File: config.mk
export PLATFORM = ihp-sg13g2
export DESIGN_NAME = multicycle_control
export DESIGN_NICKNAME = d
export VERILOG_FILES = /design/src/rtl/mips_pkg.sv /design/src/rtl/mem_wait_timer.sv /design/src/rtl/multicycle_control.sv
export SDC_FILE = /design/constraint.sdc
export NUM_CORES = 1
export LEC_CHECK = 0
export BUFFER_PORTS_ARGS = -buffer_cell sg13g2_buf_2
export CAP_MARGIN = 10
export CORE_MARGIN = 20
export CORE_UTILIZATION = 56
export CTS_BUF_LIST = sg13g2_buf_4 sg13g2_buf_8
export DETAILED_ROUTE_END_ITERATION = 10
export PLACE_DENSITY = 0.84
export SLEW_MARGIN = 20
export SYNTH_ARGS = -nofsm -noshare
export SYNTH_HDL_FRONTEND = slang
export SYNTH_HIERARCHICAL = 1
export SYNTH_SLANG_ARGS = --single-unit
export TNS_END_PERCENT = 100
File: constraint.sdc
create_clock -name clk -period 2.3 [get_ports clk]
set_input_delay 0.46 -clock clk [delete_from_list [all_inputs] [get_ports clk]]
set_output_delay 0.46 -clock clk [all_outputs]
set_load 0.05 [all_outputs]
File: src/rtl/mips_pkg.sv
// Shared encodings for the multi-cycle MIPS control path: opcodes, FSM states and
// the datapath mux/ALU select values driven by the controller.
package mips_pkg;

    localparam logic [5:0] OP_RTYPE = 6'b000000;
    localparam logic [5:0] OP_LW    = 6'b100011;
    localparam logic [5:0] OP_SW    = 6'b101011;
    localparam logic [5:0] OP_BEQ   = 6'b000100;
    localparam logic [5:0] OP_ADDI  = 6'b001000;
    localparam logic [5:0] OP_J     = 6'b000010;

    typedef enum logic [3:0] {
        S_FETCH,
        S_DECODE,
        S_MEM_ADDR,
        S_MEM_READ,
        S_MEM_WB,
        S_MEM_WRITE,
        S_R_EXEC,
        S_R_WB,
        S_ADDI_EXEC,
        S_ADDI_WB,
        S_BRANCH,
        S_JUMP
    } ctrl_state_t;

    typedef enum logic [1:0] {
        ALU_ADD   = 2'b00,
        ALU_SUB   = 2'b01,
        ALU_FUNCT = 2'b10
    } alu_op_t;

    typedef enum logic [1:0] {
        PC_ALU    = 2'b00,
        PC_ALUOUT = 2'b01,
        PC_JUMP   = 2'b10
    } pc_src_t;

    typedef enum logic [1:0] {
        B_RT      = 2'b00,
        B_FOUR    = 2'b01,
        B_IMM     = 2'b10,
        B_IMM_SH2 = 2'b11
    } alu_b_t;

endpackage

File: src/rtl/mem_wait_timer.sv
// Counts cycles a memory access has been stalled; flags the cycle that uses up
// the last allowed wait so the controller can abandon the access.
module mem_wait_timer #(
    parameter int unsigned LIMIT = 255
) (
    input  logic clk,
    input  logic rst,
    input  logic clear,
    input  logic enable,
    output logic expired
);

    localparam int unsigned CW = $clog2(LIMIT + 1);

    logic [CW-1:0] count;

    always_ff @(posedge clk or posedge rst) begin
        if (rst) begin
            count <= '0;
        end else if (clear) begin
            count <= '0;
        end else if (enable) begin
            count <= count + CW'(1);
        end
    end

    // Depends only on the register so the controller's decode has no loop through it.
    assign expired = (count == CW'(LIMIT - 1));

endmodule

File: src/rtl/multicycle_control.sv
// Multi-cycle MIPS control FSM: sequences fetch/decode/execute/memory/writeback,
// handshakes with the unified memory port and abandons accesses that stall too long.
module multicycle_control
    import mips_pkg::*;
#(
    parameter int unsigned TIMEOUT_CYCLES = 255,
    parameter int unsigned CNT_W          = 32
) (
    input  logic             clk,
    input  logic             rst,
    input  logic [5:0]       opcode,
    input  logic [5:0]       funct,
    input  logic             zero,
    input  logic             mem_ready,
    output logic             mem_req,
    output logic             mem_write,
    output logic             iord,
    output logic             ir_write,
    output logic             pc_write,
    output logic [1:0]       pc_source,
    output logic             alu_src_a,
    output logic [1:0]       alu_src_b,
    output logic [1:0]       alu_op,
    output logic             reg_write,
    output logic             reg_dst,
    output logic             mem_to_reg,
    output logic             illegal_op,
    output logic             bus_error,
    output logic [CNT_W-1:0] retired
);

    ctrl_state_t state;
    ctrl_state_t state_nxt;
    logic        illegal_nxt;
    logic        bus_err_nxt;
    logic        retire;
    logic        expired;
    logic        wait_clr;
    logic        wait_en;

    // funct is decoded by the ALU control block, not by this sequencer.
    logic unused_funct;
    assign unused_funct = ^funct;

    assign wait_en  = mem_req & ~mem_ready;
    assign wait_clr = ~mem_req | mem_ready | expired;

    mem_wait_timer #(
        .LIMIT (TIMEOUT_CYCLES)
    ) u_wait (
        .clk     (clk),
        .rst     (rst),
        .clear   (wait_clr),
        .enable  (wait_en),
        .expired (expired)
    );

    // Next-state and output decode; everything is forced low while rst is high.
    always_comb begin
        state_nxt   = state;
        illegal_nxt = 1'b0;
        bus_err_nxt = 1'b0;
        retire      = 1'b0;
        mem_req     = 1'b0;
        mem_write   = 1'b0;
        iord        = 1'b0;
        ir_write    = 1'b0;
        pc_write    = 1'b0;
        pc_source   = PC_ALU;
        alu_src_a   = 1'b0;
        alu_src_b   = B_RT;
        alu_op      = ALU_ADD;
        reg_write   = 1'b0;
        reg_dst     = 1'b0;
        mem_to_reg  = 1'b0;

        if (!rst) begin
            case (state)
                S_FETCH: begin
                    alu_src_b = B_FOUR;
                    // Request stays dropped for the cycle that reports a timeout.
                    if (!bus_error) begin
                        mem_req = 1'b1;
                        if (mem_ready) begin
                            ir_write  = 1'b1;
                            pc_write  = 1'b1;
                            state_nxt = S_DECODE;
                        end else if (expired) begin
                            bus_err_nxt = 1'b1;
                        end
                    end
                end
                S_DECODE: begin
                    alu_src_b = B_IMM_SH2;
                    case (opcode)
                        OP_LW, OP_SW: state_nxt = S_MEM_ADDR;
                        OP_RTYPE:     state_nxt = S_R_EXEC;
                        OP_BEQ:       state_nxt = S_BRANCH;
                        OP_ADDI:      state_nxt = S_ADDI_EXEC;
                        OP_J:         state_nxt = S_JUMP;
                        default: begin
                            illegal_nxt = 1'b1;
                            state_nxt   = S_FETCH;
                        end
                    endcase
                end
                S_MEM_ADDR: begin
                    alu_src_a = 1'b1;
                    alu_src_b = B_IMM;
                    state_nxt = (opcode == OP_SW) ? S_MEM_WRITE : S_MEM_READ;
                end
                S_MEM_READ: begin
                    mem_req = 1'b1;
                    iord    = 1'b1;
                    if (mem_ready) begin
                        state_nxt = S_MEM_WB;
                    end else if (expired) begin
                        bus_err_nxt = 1'b1;
                        state_nxt   = S_FETCH;
                    end
                end
                S_MEM_WB: begin
                    reg_write  = 1'b1;
                    mem_to_reg = 1'b1;
                    retire     = 1'b1;
                    state_nxt  = S_FETCH;
                end
                S_MEM_WRITE: begin
                    mem_req   = 1'b1;
                    iord      = 1'b1;
                    mem_write = 1'b1;
                    if (mem_ready) begin
                        retire    = 1'b1;
                        state_nxt = S_FETCH;
                    end else if (expired) begin
                        bus_err_nxt = 1'b1;
                        state_nxt   = S_FETCH;
                    end
                end
                S_R_EXEC: begin
                    alu_src_a = 1'b1;
                    alu_src_b = B_RT;
                    alu_op    = ALU_FUNCT;
                    state_nxt = S_R_WB;
                end
                S_R_WB: begin
                    reg_write = 1'b1;
                    reg_dst   = 1'b1;
                    retire    = 1'b1;
                    state_nxt = S_FETCH;
                end
                S_ADDI_EXEC: begin
                    alu_src_a = 1'b1;
                    alu_src_b = B_IMM;
                    state_nxt = S_ADDI_WB;
                end
                S_ADDI_WB: begin
                    reg_write = 1'b1;
                    retire    = 1'b1;
                    state_nxt = S_FETCH;
                end
                S_BRANCH: begin
                    alu_src_a = 1'b1;
                    alu_src_b = B_RT;
                    alu_op    = ALU_SUB;
                    pc_source = PC_ALUOUT;
                    pc_write  = zero;
                    retire    = 1'b1;
                    state_nxt = S_FETCH;
                end
                S_JUMP: begin
                    pc_source = PC_JUMP;
                    pc_write  = 1'b1;
                    retire    = 1'b1;
                    state_nxt = S_FETCH;
                end
                default: state_nxt = S_FETCH;
            endcase
        end
    end

    always_ff @(posedge clk or posedge rst) begin
        if (rst) begin
            state      <= S_FETCH;
            illegal_op <= 1'b0;
            bus_error  <= 1'b0;
            retired    <= '0;
        end else begin
            state      <= state_nxt;
            illegal_op <= illegal_nxt;
            bus_error  <= bus_err_nxt;
            if (retire) begin
                retired <= retired + CNT_W'(1);
            end
        end
    end

endmodule

Word level (Yosys, flattened, before mapping)
Cells that the tools add are included.
- bits in registers: 46
- input bits: 16
- output and inout bits: 49
- logic and storage cells: 90
- add/subtract/negate cells: 2
- equality and inequality tests: 19
- multiplexer cells: 47
- bitwise gates (word level): 6
- reduce and logical (&&, ||, !) cells: 11
- operators with widths (kind ; number):
    32-bit by 1-bit adder with 32-bit output (second input constant) ; 1
    4-bit case mux with 7 select lines ; 1
    1-bit 2-to-1 mux ; 27
    4-bit 2-to-1 mux ; 5
    4-bit case mux with 5 select lines ; 1
    4-bit by 3-bit equality test with 1-bit output (second input constant) ; 4
    4-bit equality test (second input constant) ; 4
    8-bit 2-to-1 mux ; 2
    6-bit equality test (second input constant) ; 2
    8-bit by 1-bit adder with 8-bit output (second input constant) ; 1
    4-bit by 2-bit equality test with 1-bit output (second input constant) ; 2
    8-bit equality test (second input constant) ; 1
    2-bit case mux with 2 select lines ; 2
    6-bit by 2-bit equality test with 1-bit output (second input constant) ; 1
    6-bit by 3-bit equality test with 1-bit output (second input constant) ; 1
    6-bit by 4-bit equality test with 1-bit output (second input constant) ; 1
    6-bit logical NOT ; 1
    2-bit 2-to-1 mux ; 3
    1-bit case mux with 2 select lines ; 3
    2-bit case mux with 3 select lines ; 1
    2-bit OR reduction ; 3
    6-bit OR reduction ; 1
    5-bit OR reduction ; 1
    4-bit by 1-bit equality test with 1-bit output (second input constant) ; 1
    11 further kinds ; 15

Longest topological paths before layout
Gate-level depths: netlist of run 1.
- depth in word-level cells: 8
- depth in mapped cells: 11
- depth with buffers taken out: 9

Cells and area by module
The synthesis of run 1 kept the hierarchy.
- by module, submodules not included (module ; times used ; cells each ; area each (µm²) ; seq. area each (µm²)):
    multicycle_control ; 1 ; 231 ; 3830.0 ; 1861.6
    mem_wait_timer ; 1 ; 42 ; 758.4 ; 391.9

Worst setup path before layout of run 1
OpenSTA, ideal clock, no wires.
- path type: input port to output port
- start: input port rst
- end: output port pc_write
- arrival: 2452 ps
- required time: 1840 ps
- path slack: -612 ps
- stages: 4
- path buffers: 0
- cells stage by stage: nor4_1 -> inv_1 -> nor4_1 -> or2_1
- word-level cells in the longest chain between the ends: 1
- ends and longest elaborated chain (element ; RTL line ; source):
    start, declared ; multicycle_control.sv:10 ; input logic rst,
    1-bit 2-to-1 mux ; multicycle_control.sv:77 ; if (!rst) begin
    end, declared ; multicycle_control.sv:19 ; output logic pc_write,
Every way passes these cells.

Worst setup path after layout of run 1
- start: register state[3]
- end: output port pc_write
- word-level cells in the longest chain between the ends: 3
- elaborated cells on any way between the ends: 5
- classes of those cells: eq/ne: 2; mux: 2; reduce/logical: 1
- ends and longest elaborated chain (element ; RTL line ; source):
    start, declared ; multicycle_control.sv:32 ; ctrl_state_t state;
    start signal, assigned ; multicycle_control.sv:189 ; state <= state_nxt;
    4-bit equality test / 4-bit logical NOT (equally long branches) ; multicycle_control.sv:78 ; case (state)
    1-bit case mux with 3 select lines (*) ; multicycle_control.sv:78 ;
    1-bit 2-to-1 mux (*) ; multicycle_control.sv:77 ;
Every way passes the cells marked *; elsewhere a longest branch is shown, timed or not.

==> results.py, run 1 <==
metrics = {
    "place": {
        "post-dp-hpwl_mm": 6.77,
        "dp.cells": 337,
        "routabilityCongestion": 0.568,
        "placed_cell_area_mm2": 0.00512,
        "port_buffers": 58,
    },
    "floorplan": {
        "dieArea_mm2": 0.0170,
        "io_pins": 65,
        "taps": 0,
        "die_w_um": 131,
        "fp.dieH_um": 131,
        "num_rows": 23,
        "initial_core_util": 0.585,
        "core-area_mm2": 0.00785,
    },
    "timing": {
        "tightest_slew_ns": 0.399,
        "maxSlewViolCount": 0,
        "rsz0062_at_grt": "false",
        "fin_skew_ns": 0.00512,
        "max_freq_mhz": 555,
        "fin_setup_tns_ns": 0,
        "relSlewSlack": 0.841,
        "period_share": 0.783,
        "whs_ns": 0.283,
        "final_hold_viol_count": 0,
        "report.final.setup_viol": 0,
        "finalCriticalPeriod_ns": 1.80,
        "drv_fanout": 0,
    },
    "cts": {
        "cts_root_buf": "buf_4",
        "clkLatencyLatePin_ns": 0.23,
        "cts_tree": "built",
        "cts_sinks": 46,
        "clkSlewWorstSetupHoldPaths_ns": 0.05,
        "cts_setup_buffers": 0,
        "clock_path_buffers": 2,
        "cts_buffers": 9,
        "post_cts_resized": 0,
        "hold_buffers": 0,
        "h-tree-depth": 3,
    },
    "global_route": {
        "grt_overflow": 0,
        "grt_pass1_vias": 2089,
        "grt_util_all_layers": 0.0686,
        "grt_max_degree": 9,
        "grt_pass1_wl_mm": 13.1,
        "antenna_found_initial": 0,
    },
    "worst_setup_path": {
        "reg2reg_from": "state[2]",
        "r2r_setup_slack_ns": 0.59,
        "critPathBufInv": 2,
        "cp_cell_sequence": "buf_1 -> nor2b_1 -> nand3_1 -> a21oi_1 -> or2_1 -> buf_2",
        "reg2regPathDepth": 7,
        "crit_required_ns": 1.84,
        "cp.arrival_ns": 1.34,
        "r2r_end": "retired[19]",
        "crit_path_end_kind": "primary output",
        "crit_family": "simple AND/OR/NAND/NOR gates",
        "critPathLaunchType": "register",
        "cpPeakStageDelay_ns": 0.26,
        "worstPathMaxFanout": 6,
        "slowest_stage": "dfrbpq_1",
        "path_class": "register to primary output",
    },
    "status": {
        "status": "completed",
    },
    "final_layout": {
        "diodes": 0,
        "final_cell_area_mm2": 0.00526,
        "syn2layout_area_growth_pct": 14.7,
        "fillers": 389,
        "nets": 364,
        "drive_above_1_share": 0.230,
        "instances_no_fill": 348,
    },
    "run": {
        "cap_violations": 0,
    },
    "pwr": {
        "power_frac_comb": 0.255,
        "powerDensity_mw_per_mm2": 381,
        "p_sw_frac": 0.271,
        "power_leakage_nw": 188,
        "p_seq_frac": 0.592,
        "ir_drop_mv": 2.18,
        "finalPower_mw": 2.00,
        "intPower_mw": 1.46,
        "p_clk_frac": 0.152,
        "switchingPower_mw": 0.543,
    },
    "synthesis": {
        "netlist_area_mm2": 0.00459,
        "synth_top_cell_area_share": 0.491,
        "yosys.area.top_type": "dfrbpq_1",
        "netlist_instances": 273,
        "syn_nets": 289,
        "ys_seq_elements": 46,
        "synthTopCellsByArea": "dfrbpq_1 49%, xnor2_1 10%, nor2_1 5.2%",
        "synth_cell_type_count": 32,
        "yosysWarnings": 4,
        "avgSynthCellArea_um2": 16.8,
        "yosysSeqAreaShare": 0.491,
    },
    "route": {
        "detail_route.wl_per_cell_um": 24.0,
        "wl_mm": 8.35,
        "ant_nets": 0,
        "drt-initial-drc-count": 155,
        "via_per_inst": 6.02,
        "vias": 2094,
        "dr.pass1.iters": 4,
        "drc": 0,
    },
    "worst_hold_path": {
        "hold_class": "register to register",
        "hp-start": "retired[31]",
        "whs_endpoint": "retired[31]",
        "whs_path_depth": 1,
    },
}
## power groups by stage
| stage | sequential, mW | combinational, mW | clock [mW] |
|---|---|---|---|
| 2_1_floorplan | 1.23 | 0.355 | 0 |
| 3_3_place_gp | 1.20 | 0.500 | 0 |
| 3_5_place_dp | 1.20 | 0.511 | 0 |
| 4_1_cts | 1.19 | 0.510 | 0.315 |
| 5_1_grt | 1.19 | 0.551 | 0.344 |
| 6_report | 1.19 | 0.512 | 0.306 |
## through the flow
stage                util  setup slack [ns]
floorplan               -             0.107
global placement    0.653             0.489
detailed placement  0.653             0.440
CTS                 0.671             0.495
global route        0.671             0.374
finish              0.671             0.499
## worst reg2reg max path, delay by kind of cell (launching register included)
kind / cells / stage delay [ns]
AOI/OAI and AO/OA: 1 / 0.15
DFF: 1 / 0.25
and+or+nand+nor: 3 / 0.69
xor gates and xnor gates: 1 / 0.12
buffers and inverters: 2 / 0.39
## area by class of cell
class / instances / area, µm² / share of cell area
clock buffers: 9 / 131 / 0.0248
clock inverters: 2 / 10.9 / 0.00207
inverters: 13 / 72.6 / 0.0138
multi-input cells: 201 / 2130 / 0.405
flip-flops and latches: 46 / 2250 / 0.428
repair buffers: 77 / 664 / 0.126
## cells in the mapped netlist, drive strengths merged
cell type and n:
xor2 9, and4 2, nor2b 9, or2 4, dfrbpq 46, o21ai 5, nor3 11, or4 1
a21oi 9, and2 7, nand2b 5, inv 13, or3 1, nand2 19, nor2 34, a21o 2
a22oi 4, nand4 13, mux2 2, nand3 16, buf 13, xnor2 32, and3 7, nor4 9
## cell families (layout without fill, tap and decap cells)
group / after synthesis / after routing / synth area share
simple gates: 138 / 138 / 0.280
flops: 46 / 46 / 0.491
buf+inv: 26 / 101 / 0.0490
mux: 2 / 2 / 0.00791
xor+xnor: 41 / 41 / 0.130
compound gates: 20 / 20 / 0.0427
## cell usage in the layout, fill, tap and decap left out, types with 6 or more instances in the layout
cell      netlist  layout
xnor2_1        32      32
and2_1          6       6
buf_1           7      19
nor3_1         11      11
xor2_1          9       9
nand3_1        16      16
nand4_1        13      13
nor2_1         33      33
nor2b_1         9       9
a21oi_1         9       9
nand2_1        18      18
buf_4           1       9
dfrbpq_1       46      46
inv_1          13      14
buf_2           2      58
## registers in the layout (all words and copies together) (netlist names)
register / cells
bus_error: 1
illegal_op: 1
retired: 32
state: 4
u_wait/count: 8
## worst max path at each step
stage                          from          end  slack, ns  cells after the start
after floorplan                 rst     pc_write       0.11                      4
after global placement    mem_ready  retired[19]       0.49                      8
after detailed placement  mem_ready  retired[19]       0.44                      8
after CTS                  state[3]     pc_write       0.50                      6
after global routing       state[3]     pc_write       0.37                      6
final                      state[3]     pc_write       0.50                      6
## routing by layer
layer,wire (µm),share of wire,track usage,vias to the layer above
Metal4,284,0.034,0,0
Metal1,-,-,-,1111
Metal5,0,0,0,-
Metal3,3730,0.45,0.107,56
Metal2,4330,0.52,0.176,927
(Power assumes the default switching activity.)
==> run 2: changes to the inputs <==
--- a/config.mk
+++ b/config.mk
@@ -5,13 +5,14 @@
 export SDC_FILE = /design/constraint.sdc
 export NUM_CORES = 1
 export LEC_CHECK = 0
+export ABC_AREA = 1
 export BUFFER_PORTS_ARGS = -buffer_cell sg13g2_buf_2
 export CAP_MARGIN = 10
 export CORE_MARGIN = 20
-export CORE_UTILIZATION = 56
+export CORE_UTILIZATION = 50
 export CTS_BUF_LIST = sg13g2_buf_4 sg13g2_buf_8
 export DETAILED_ROUTE_END_ITERATION = 10
-export PLACE_DENSITY = 0.84
+export PLACE_DENSITY = 0.79
 export SLEW_MARGIN = 20
 export SYNTH_ARGS = -nofsm -noshare
 export SYNTH_HDL_FRONTEND = slang
==> constraint.sdc (replaced) <==
create_clock -name clk -period 1.5 [get_ports clk]
set_input_delay 0.3 -clock clk [delete_from_list [all_inputs] [get_ports clk]]
set_output_delay 0.3 -clock clk [all_outputs]
set_load 0.05 [all_outputs]
==> results.py, run 2 <==
metrics = {
    "cts": {
        "hold_buffers": 0,
        "clkLatencyLatePin_ns": 0.23,
        "cts_root_buf": "buf_4",
        "clock_path_buffers": 2,
        "cts_buffers": 9,
        "h-tree-depth": 3,
        "cts_tree": "built",
        "cts_sinks": 46,
        "clkSlewWorstSetupHoldPaths_ns": 0.05,
    },
    "worst_setup_path": {
        "critPathBufInv": 3,
        "crit_required_ns": 1.20,
        "path_common_cell": "nor2_2",
        "path_class": "register to primary output",
        "worstPathMaxFanout": 5,
        "crit_path_end_kind": "primary output",
        "cp_cell_sequence": "nor2_2 -> inv_2 -> nor2_2 -> nand3_1 -> buf_2 -> o21ai_1 -> buf_4",
        "crit_family": "buffers and inverters",
        "slowest_stage": "dfrbpq_2",
        "cpPeakStageDelay_ns": 0.20,
        "cp.arrival_ns": 1.17,
        "critPathLaunchType": "register",
    },
    "synthesis": {
        "netlist_instances": 296,
        "synth_top_flop_cell": "dfrbpq_1",
        "ys_seq_elements": 46,
        "yosysSeqAreaShare": 0.501,
        "yosysWarnings": 4,
        "synthMuxAreaShare": 0,
        "synth_top_cell_area_share": 0.501,
        "synth_common_cells": "46 x dfrbpq_1, 42 x inv_1, 41 x nand2_1",
        "netlist_area_mm2": 0.00450,
        "synth_xor_xnor_area_share": 0.0774,
        "yosysMostFrequentCell": "dfrbpq_1",
        "syn_nets": 312,
        "yosys.area_share.simple": 0.296,
        "yosys.area.top_type": "dfrbpq_1",
        "avgSynthCellArea_um2": 15.2,
        "synth_cell_type_count": 26,
        "synth-compound-area-share": 0.0572,
        "synthTopCellsByArea": "dfrbpq_1 50%, nand2_1 6.6%, nor2_1 5.6%",
        "synth_comb_area_leader": "simple AND/OR/NAND/NOR gates",
    },
    "route": {
        "wl_mm": 8.21,
        "via_per_inst": 5.45,
        "drc": 0,
        "detail_route.wl_per_cell_um": 20.7,
        "dr.pass1.iters": 4,
        "ant_nets": 0,
        "drt-initial-drc-count": 101,
        "vias": 2157,
    },
    "final_layout": {
        "drive_above_1_share": 0.293,
        "multi_input_area_mm2": 0.00198,
        "nets": 412,
        "top_regs": "retired (32), u_wait/count (8), state (4)",
        "syn2layout_area_growth_pct": 21.2,
        "final_cell_mix": "59 x buf_2, 42 x dfrbpq_1, 38 x inv_1",
        "top_register": "retired",
        "seq_area_mm2": 0.00226,
        "diodes": 0,
        "fillers": 456,
        "final_cell_area_mm2": 0.00546,
        "final_common_cell": "buf_2",
        "largest_reg_flops": 32,
    },
    "floorplan": {
        "num_rows": 24,
        "core-area_mm2": 0.00858,
        "io_pins": 65,
        "initial_core_util": 0.525,
        "taps": 0,
        "dieArea_mm2": 0.0182,
        "fp.dieH_um": 135,
        "die_w_um": 135,
    },
    "place": {
        "post-dp-hpwl_mm": 6.44,
        "port_buffers": 58,
        "routabilityCongestion": 0.533,
        "placed_cell_area_mm2": 0.00512,
    },
    "timing": {
        "relSlewSlack": 0.895,
        "max_freq_mhz": 680,
        "final_hold_viol_count": 0,
        "maxSlewViolCount": 0,
        "report.final.setup_viol": 0,
        "drv_fanout": 0,
        "fin_setup_tns_ns": 0,
        "fin_skew_ns": 0.00654,
        "finalCriticalPeriod_ns": 1.47,
        "period_share": 0.980,
        "tightest_slew_ns": 0.262,
    },
    "run": {
        "cap_violations": 0,
    },
    "global_route": {
        "grt_overflow": 0,
        "grt_pass1_vias": 2155,
        "grt_util_all_layers": 0.0630,
        "grt_pass1_wl_mm": 12.7,
        "antenna_found_initial": 0,
        "grt_max_degree": 9,
    },
    "pwr": {
        "power_leakage_nw": 222,
        "ir_drop_mv": 4.93,
        "finalPower_mw": 3.42,
        "powerDensity_mw_per_mm2": 628,
    },
    "worst_hold_path": {
        "hold_class": "register to register",
    },
    "status": {
        "status": "completed",
    },
}
==> run 2: logic make-up (layout without fill, tap and decap cells) <==
| group | count (synthesis) | after routing |
|---|---|---|
| buf+inv | 48 | 148 |
| simple gates | 151 | 151 |
| xor+xnor | 24 | 24 |
| flops | 46 | 46 |
| compound gates | 27 | 27 |
==> run 2: worst paths after layout <==
| kind | startpoint | endpoint | slack (ns) | depth (start not counted) |
|---|---|---|---|---|
| max in group asynchronous | rst | retired[27] | 0.67 | 4 |
| worst min register to register | retired[11] | retired[11] | 0.29 | 1 |
| worst max register to register | state[3] | u_wait/count[7] | 0.14 | 14 |
| worst max-delay path | state[3] | pc_write | 0.03 | 7 |
| worst min-delay path | retired[11] | retired[11] | 0.29 | 1 |
| min in group asynchronous | rst | retired[21] | 0.55 | 3 |
==> run 2: what timing repair did <==
action	4_1_cts	5_1_grt
gates resized for setup	6	18
pin swaps	1	9
setup buffers	0	16
endpoints found under the setup margin	5	13
==> run 2: layout make-up <==
cell class / instances / area share
Clock buffer: 9 / 0.0239
Multi-Input combinational cell: 202 / 0.363
Timing Repair Buffer: 91 / 0.145
Sequential cell: 46 / 0.414
Inverter: 46 / 0.0512
Clock inverter: 2 / 0.00200
==> run 2: per-stage QoR <==
step	util	cells	setup WS, ns	hold slack, ns
2_1_floorplan	-	296	0.00527	0.265
3_3_place_gp	0.597	369	0.0668	0.278
3_5_place_dp	0.597	369	-0.00809	0.283
4_1_cts	0.616	380	0.000963	0.294
5_1_grt	0.636	396	-0.0407	0.288
6_report	0.636	396	0.0302	0.293
==> run 2: power breakdown <==
group / internal, mW / switching [mW]
logic: 0.342 / 0.682
registers: 1.82 / 0.0975
clock network: 0.224 / 0.259
==> run 2: per-layer routing <==
layer	vias to the layer above	wire (µm)	GRT usage	part of all wire
Metal5	-	5	0	0.00061
Metal2	943	4390	0.162	0.53
Metal3	34	3660	0.0984	0.45
Metal1	1178	-	-	-
Metal4	2	154	0	0.019
==> run 3: changes to the inputs <==
--- a/config.mk
+++ b/config.mk
@@ -8,7 +8,6 @@
 export ABC_AREA = 1
 export BUFFER_PORTS_ARGS = -buffer_cell sg13g2_buf_2
 export CAP_MARGIN = 10
-export CORE_MARGIN = 20
 export CORE_UTILIZATION = 50
 export CTS_BUF_LIST = sg13g2_buf_4 sg13g2_buf_8
 export DETAILED_ROUTE_END_ITERATION = 10
==> results.py, run 3 (synthesis results as in run 2) <==
metrics = {
    "cts": {
        "clkLatencyLatePin_ns": 0.22,
        "clock_path_buffers": 2,
        "h-tree-depth": 3,
        "clkSlewWorstSetupHoldPaths_ns": 0.04,
        "cts_buffers": 9,
        "cts_tree": "built",
        "cts_sinks": 46,
        "cts_root_buf": "buf_4",
    },
    "global_route": {
        "grt_max_degree": 9,
        "grt_pass1_wl_mm": 12.6,
        "grt_util_all_layers": 0.0642,
        "antenna_found_initial": 0,
        "grt_pass1_vias": 2153,
        "grt_overflow": 0,
    },
    "place": {
        "post-dp-hpwl_mm": 6.22,
        "port_buffers": 58,
        "placed_cell_area_mm2": 0.00514,
        "routabilityCongestion": 0.526,
    },
    "worst_setup_path": {
        "crit_required_ns": 1.20,
        "slowest_stage": "dfrbpq_2",
        "crit_family": "buffers and inverters",
        "cp_cell_sequence": "nor2_2 -> inv_2 -> nor2_2 -> nand3_1 -> buf_2 -> o21ai_1 -> buf_4",
        "cp.arrival_ns": 1.12,
        "path_class": "register to primary output",
        "crit_path_end_kind": "primary output",
        "cpPeakStageDelay_ns": 0.22,
        "critPathLaunchType": "register",
        "critPathBufInv": 3,
        "worstPathMaxFanout": 6,
        "path_common_cell": "nor2_2",
    },
    "final_layout": {
        "final_cell_area_mm2": 0.00545,
        "largest_reg_flops": 32,
        "multi_input_area_mm2": 0.00198,
        "drive_above_1_share": 0.289,
        "fin_util": 0.635,
        "syn2layout_area_growth_pct": 21.0,
        "fillers": 459,
        "nets": 411,
        "final_cell_mix": "58 x buf_2, 42 x dfrbpq_1, 38 x inv_1",
        "seq_area_mm2": 0.00226,
        "diodes": 0,
        "top_register": "retired",
        "final_common_cell": "buf_2",
        "top_regs": "retired (32), u_wait/count (8), state (4)",
    },
    "timing": {
        "relSlewSlack": 0.891,
        "rsz0062_at_grt": "true",
        "tightest_slew_ns": 0.274,
        "maxSlewViolCount": 0,
        "finalCriticalPeriod_ns": 1.42,
        "drv_fanout": 0,
        "max_freq_mhz": 706,
        "fin_skew_ns": 0.00265,
        "final_hold_viol_count": 0,
        "period_share": 0.945,
        "report.final.setup_viol": 0,
        "fin_setup_tns_ns": 0,
        "whs_ns": 0.293,
    },
    "floorplan": {
        "io_pins": 65,
        "initial_core_util": 0.525,
        "num_rows": 24,
        "die_w_um": 130,
        "dieArea_mm2": 0.0169,
        "fp.dieH_um": 130,
        "taps": 0,
        "core-area_mm2": 0.00858,
    },
    "pwr": {
        "ir_drop_mv": 7.59,
        "powerDensity_mw_per_mm2": 622,
        "power_leakage_nw": 223,
        "finalPower_mw": 3.39,
    },
    "route": {
        "vias": 2101,
        "drt-initial-drc-count": 95,
        "metal3_length_mm": 3.43,
        "dr.pass1.iters": 4,
        "wl_mm": 7.80,
        "detail_route.wl_per_cell_um": 19.7,
        "via_per_inst": 5.32,
        "ant_nets": 0,
        "wl_metal2_mm": 4.25,
        "drc": 0,
        "route.metal4.wl_um": 114,
    },
    "worst_hold_path": {
        "hold_class": "register to register",
    },
    "run": {
        "cap_violations": 0,
    },
    "status": {
        "status": "completed",
    },
}
-- run 3: changes by cell type in the layout (fill, tap and decap cells not counted), sizes merged --
cell / delta
buf: -1
-- run 3: timing repair --
action / CTS / global route
resized for setup: 5 / 17
pin swaps: 1 / 10
setup buffers: 1 / 11
setup endpoints to repair: 2 / 14
hold buffers: 0 / 0
-- run 3: area by class of cell --
class / instances / share of cell area
inverter: 46 / 0.0513
timing repair buffer: 90 / 0.145
clock buffer: 9 / 0.0240
clock inverter: 2 / 0.00200
sequential: 46 / 0.415
multi-input combinational: 202 / 0.363
-- run 3: final timing paths --
path	startpoint	end	slack, ns	cells past startpoint
max in group asynchronous	rst	retired[31]	0.50	5
worst min register to register	u_wait/count[3]	u_wait/count[3]	0.29	2
worst max register to register	state[1]	u_wait/count[4]	0.11	15
min in group asynchronous	rst	retired[19]	0.52	3
worst max-delay path	state[1]	pc_write	0.08	7
worst min-delay path	u_wait/count[3]	u_wait/count[3]	0.29	2
-- run 3: worst register-to-register path: cells and delay by family, from the launching register on --
kind | cells | stage delay (ns)
simple gates | 12 | 0.85
flops | 1 | 0.22
buf+inv | 3 | 0.20
-- run 3: report_power, final --
| part | internal, mW | switching [mW] |
|---|---|---|
| sequential | 1.82 | 0.0878 |
| clock | 0.224 | 0.246 |
| combinational | 0.338 | 0.672 |
-- run 3: metal layers --
layer | part of all wire | up-vias | GRT usage
Metal1 | - | 1174 | -
Metal2 | 0.55 | 900 | 0.162
Metal3 | 0.44 | 27 | 0.102
Metal4 | 0.015 | 0 | 0
Metal5 | 0 | - | 0
-- run 3: stage by stage --
stage,cells,setup WS [ns]
6_report,395,0.0827
5_1_grt,395,-0.0383
4_1_cts,384,0.00165
3_5_place_dp,372,0.0421
3_3_place_gp,372,0.0847
2_1_floorplan,296,0.00527
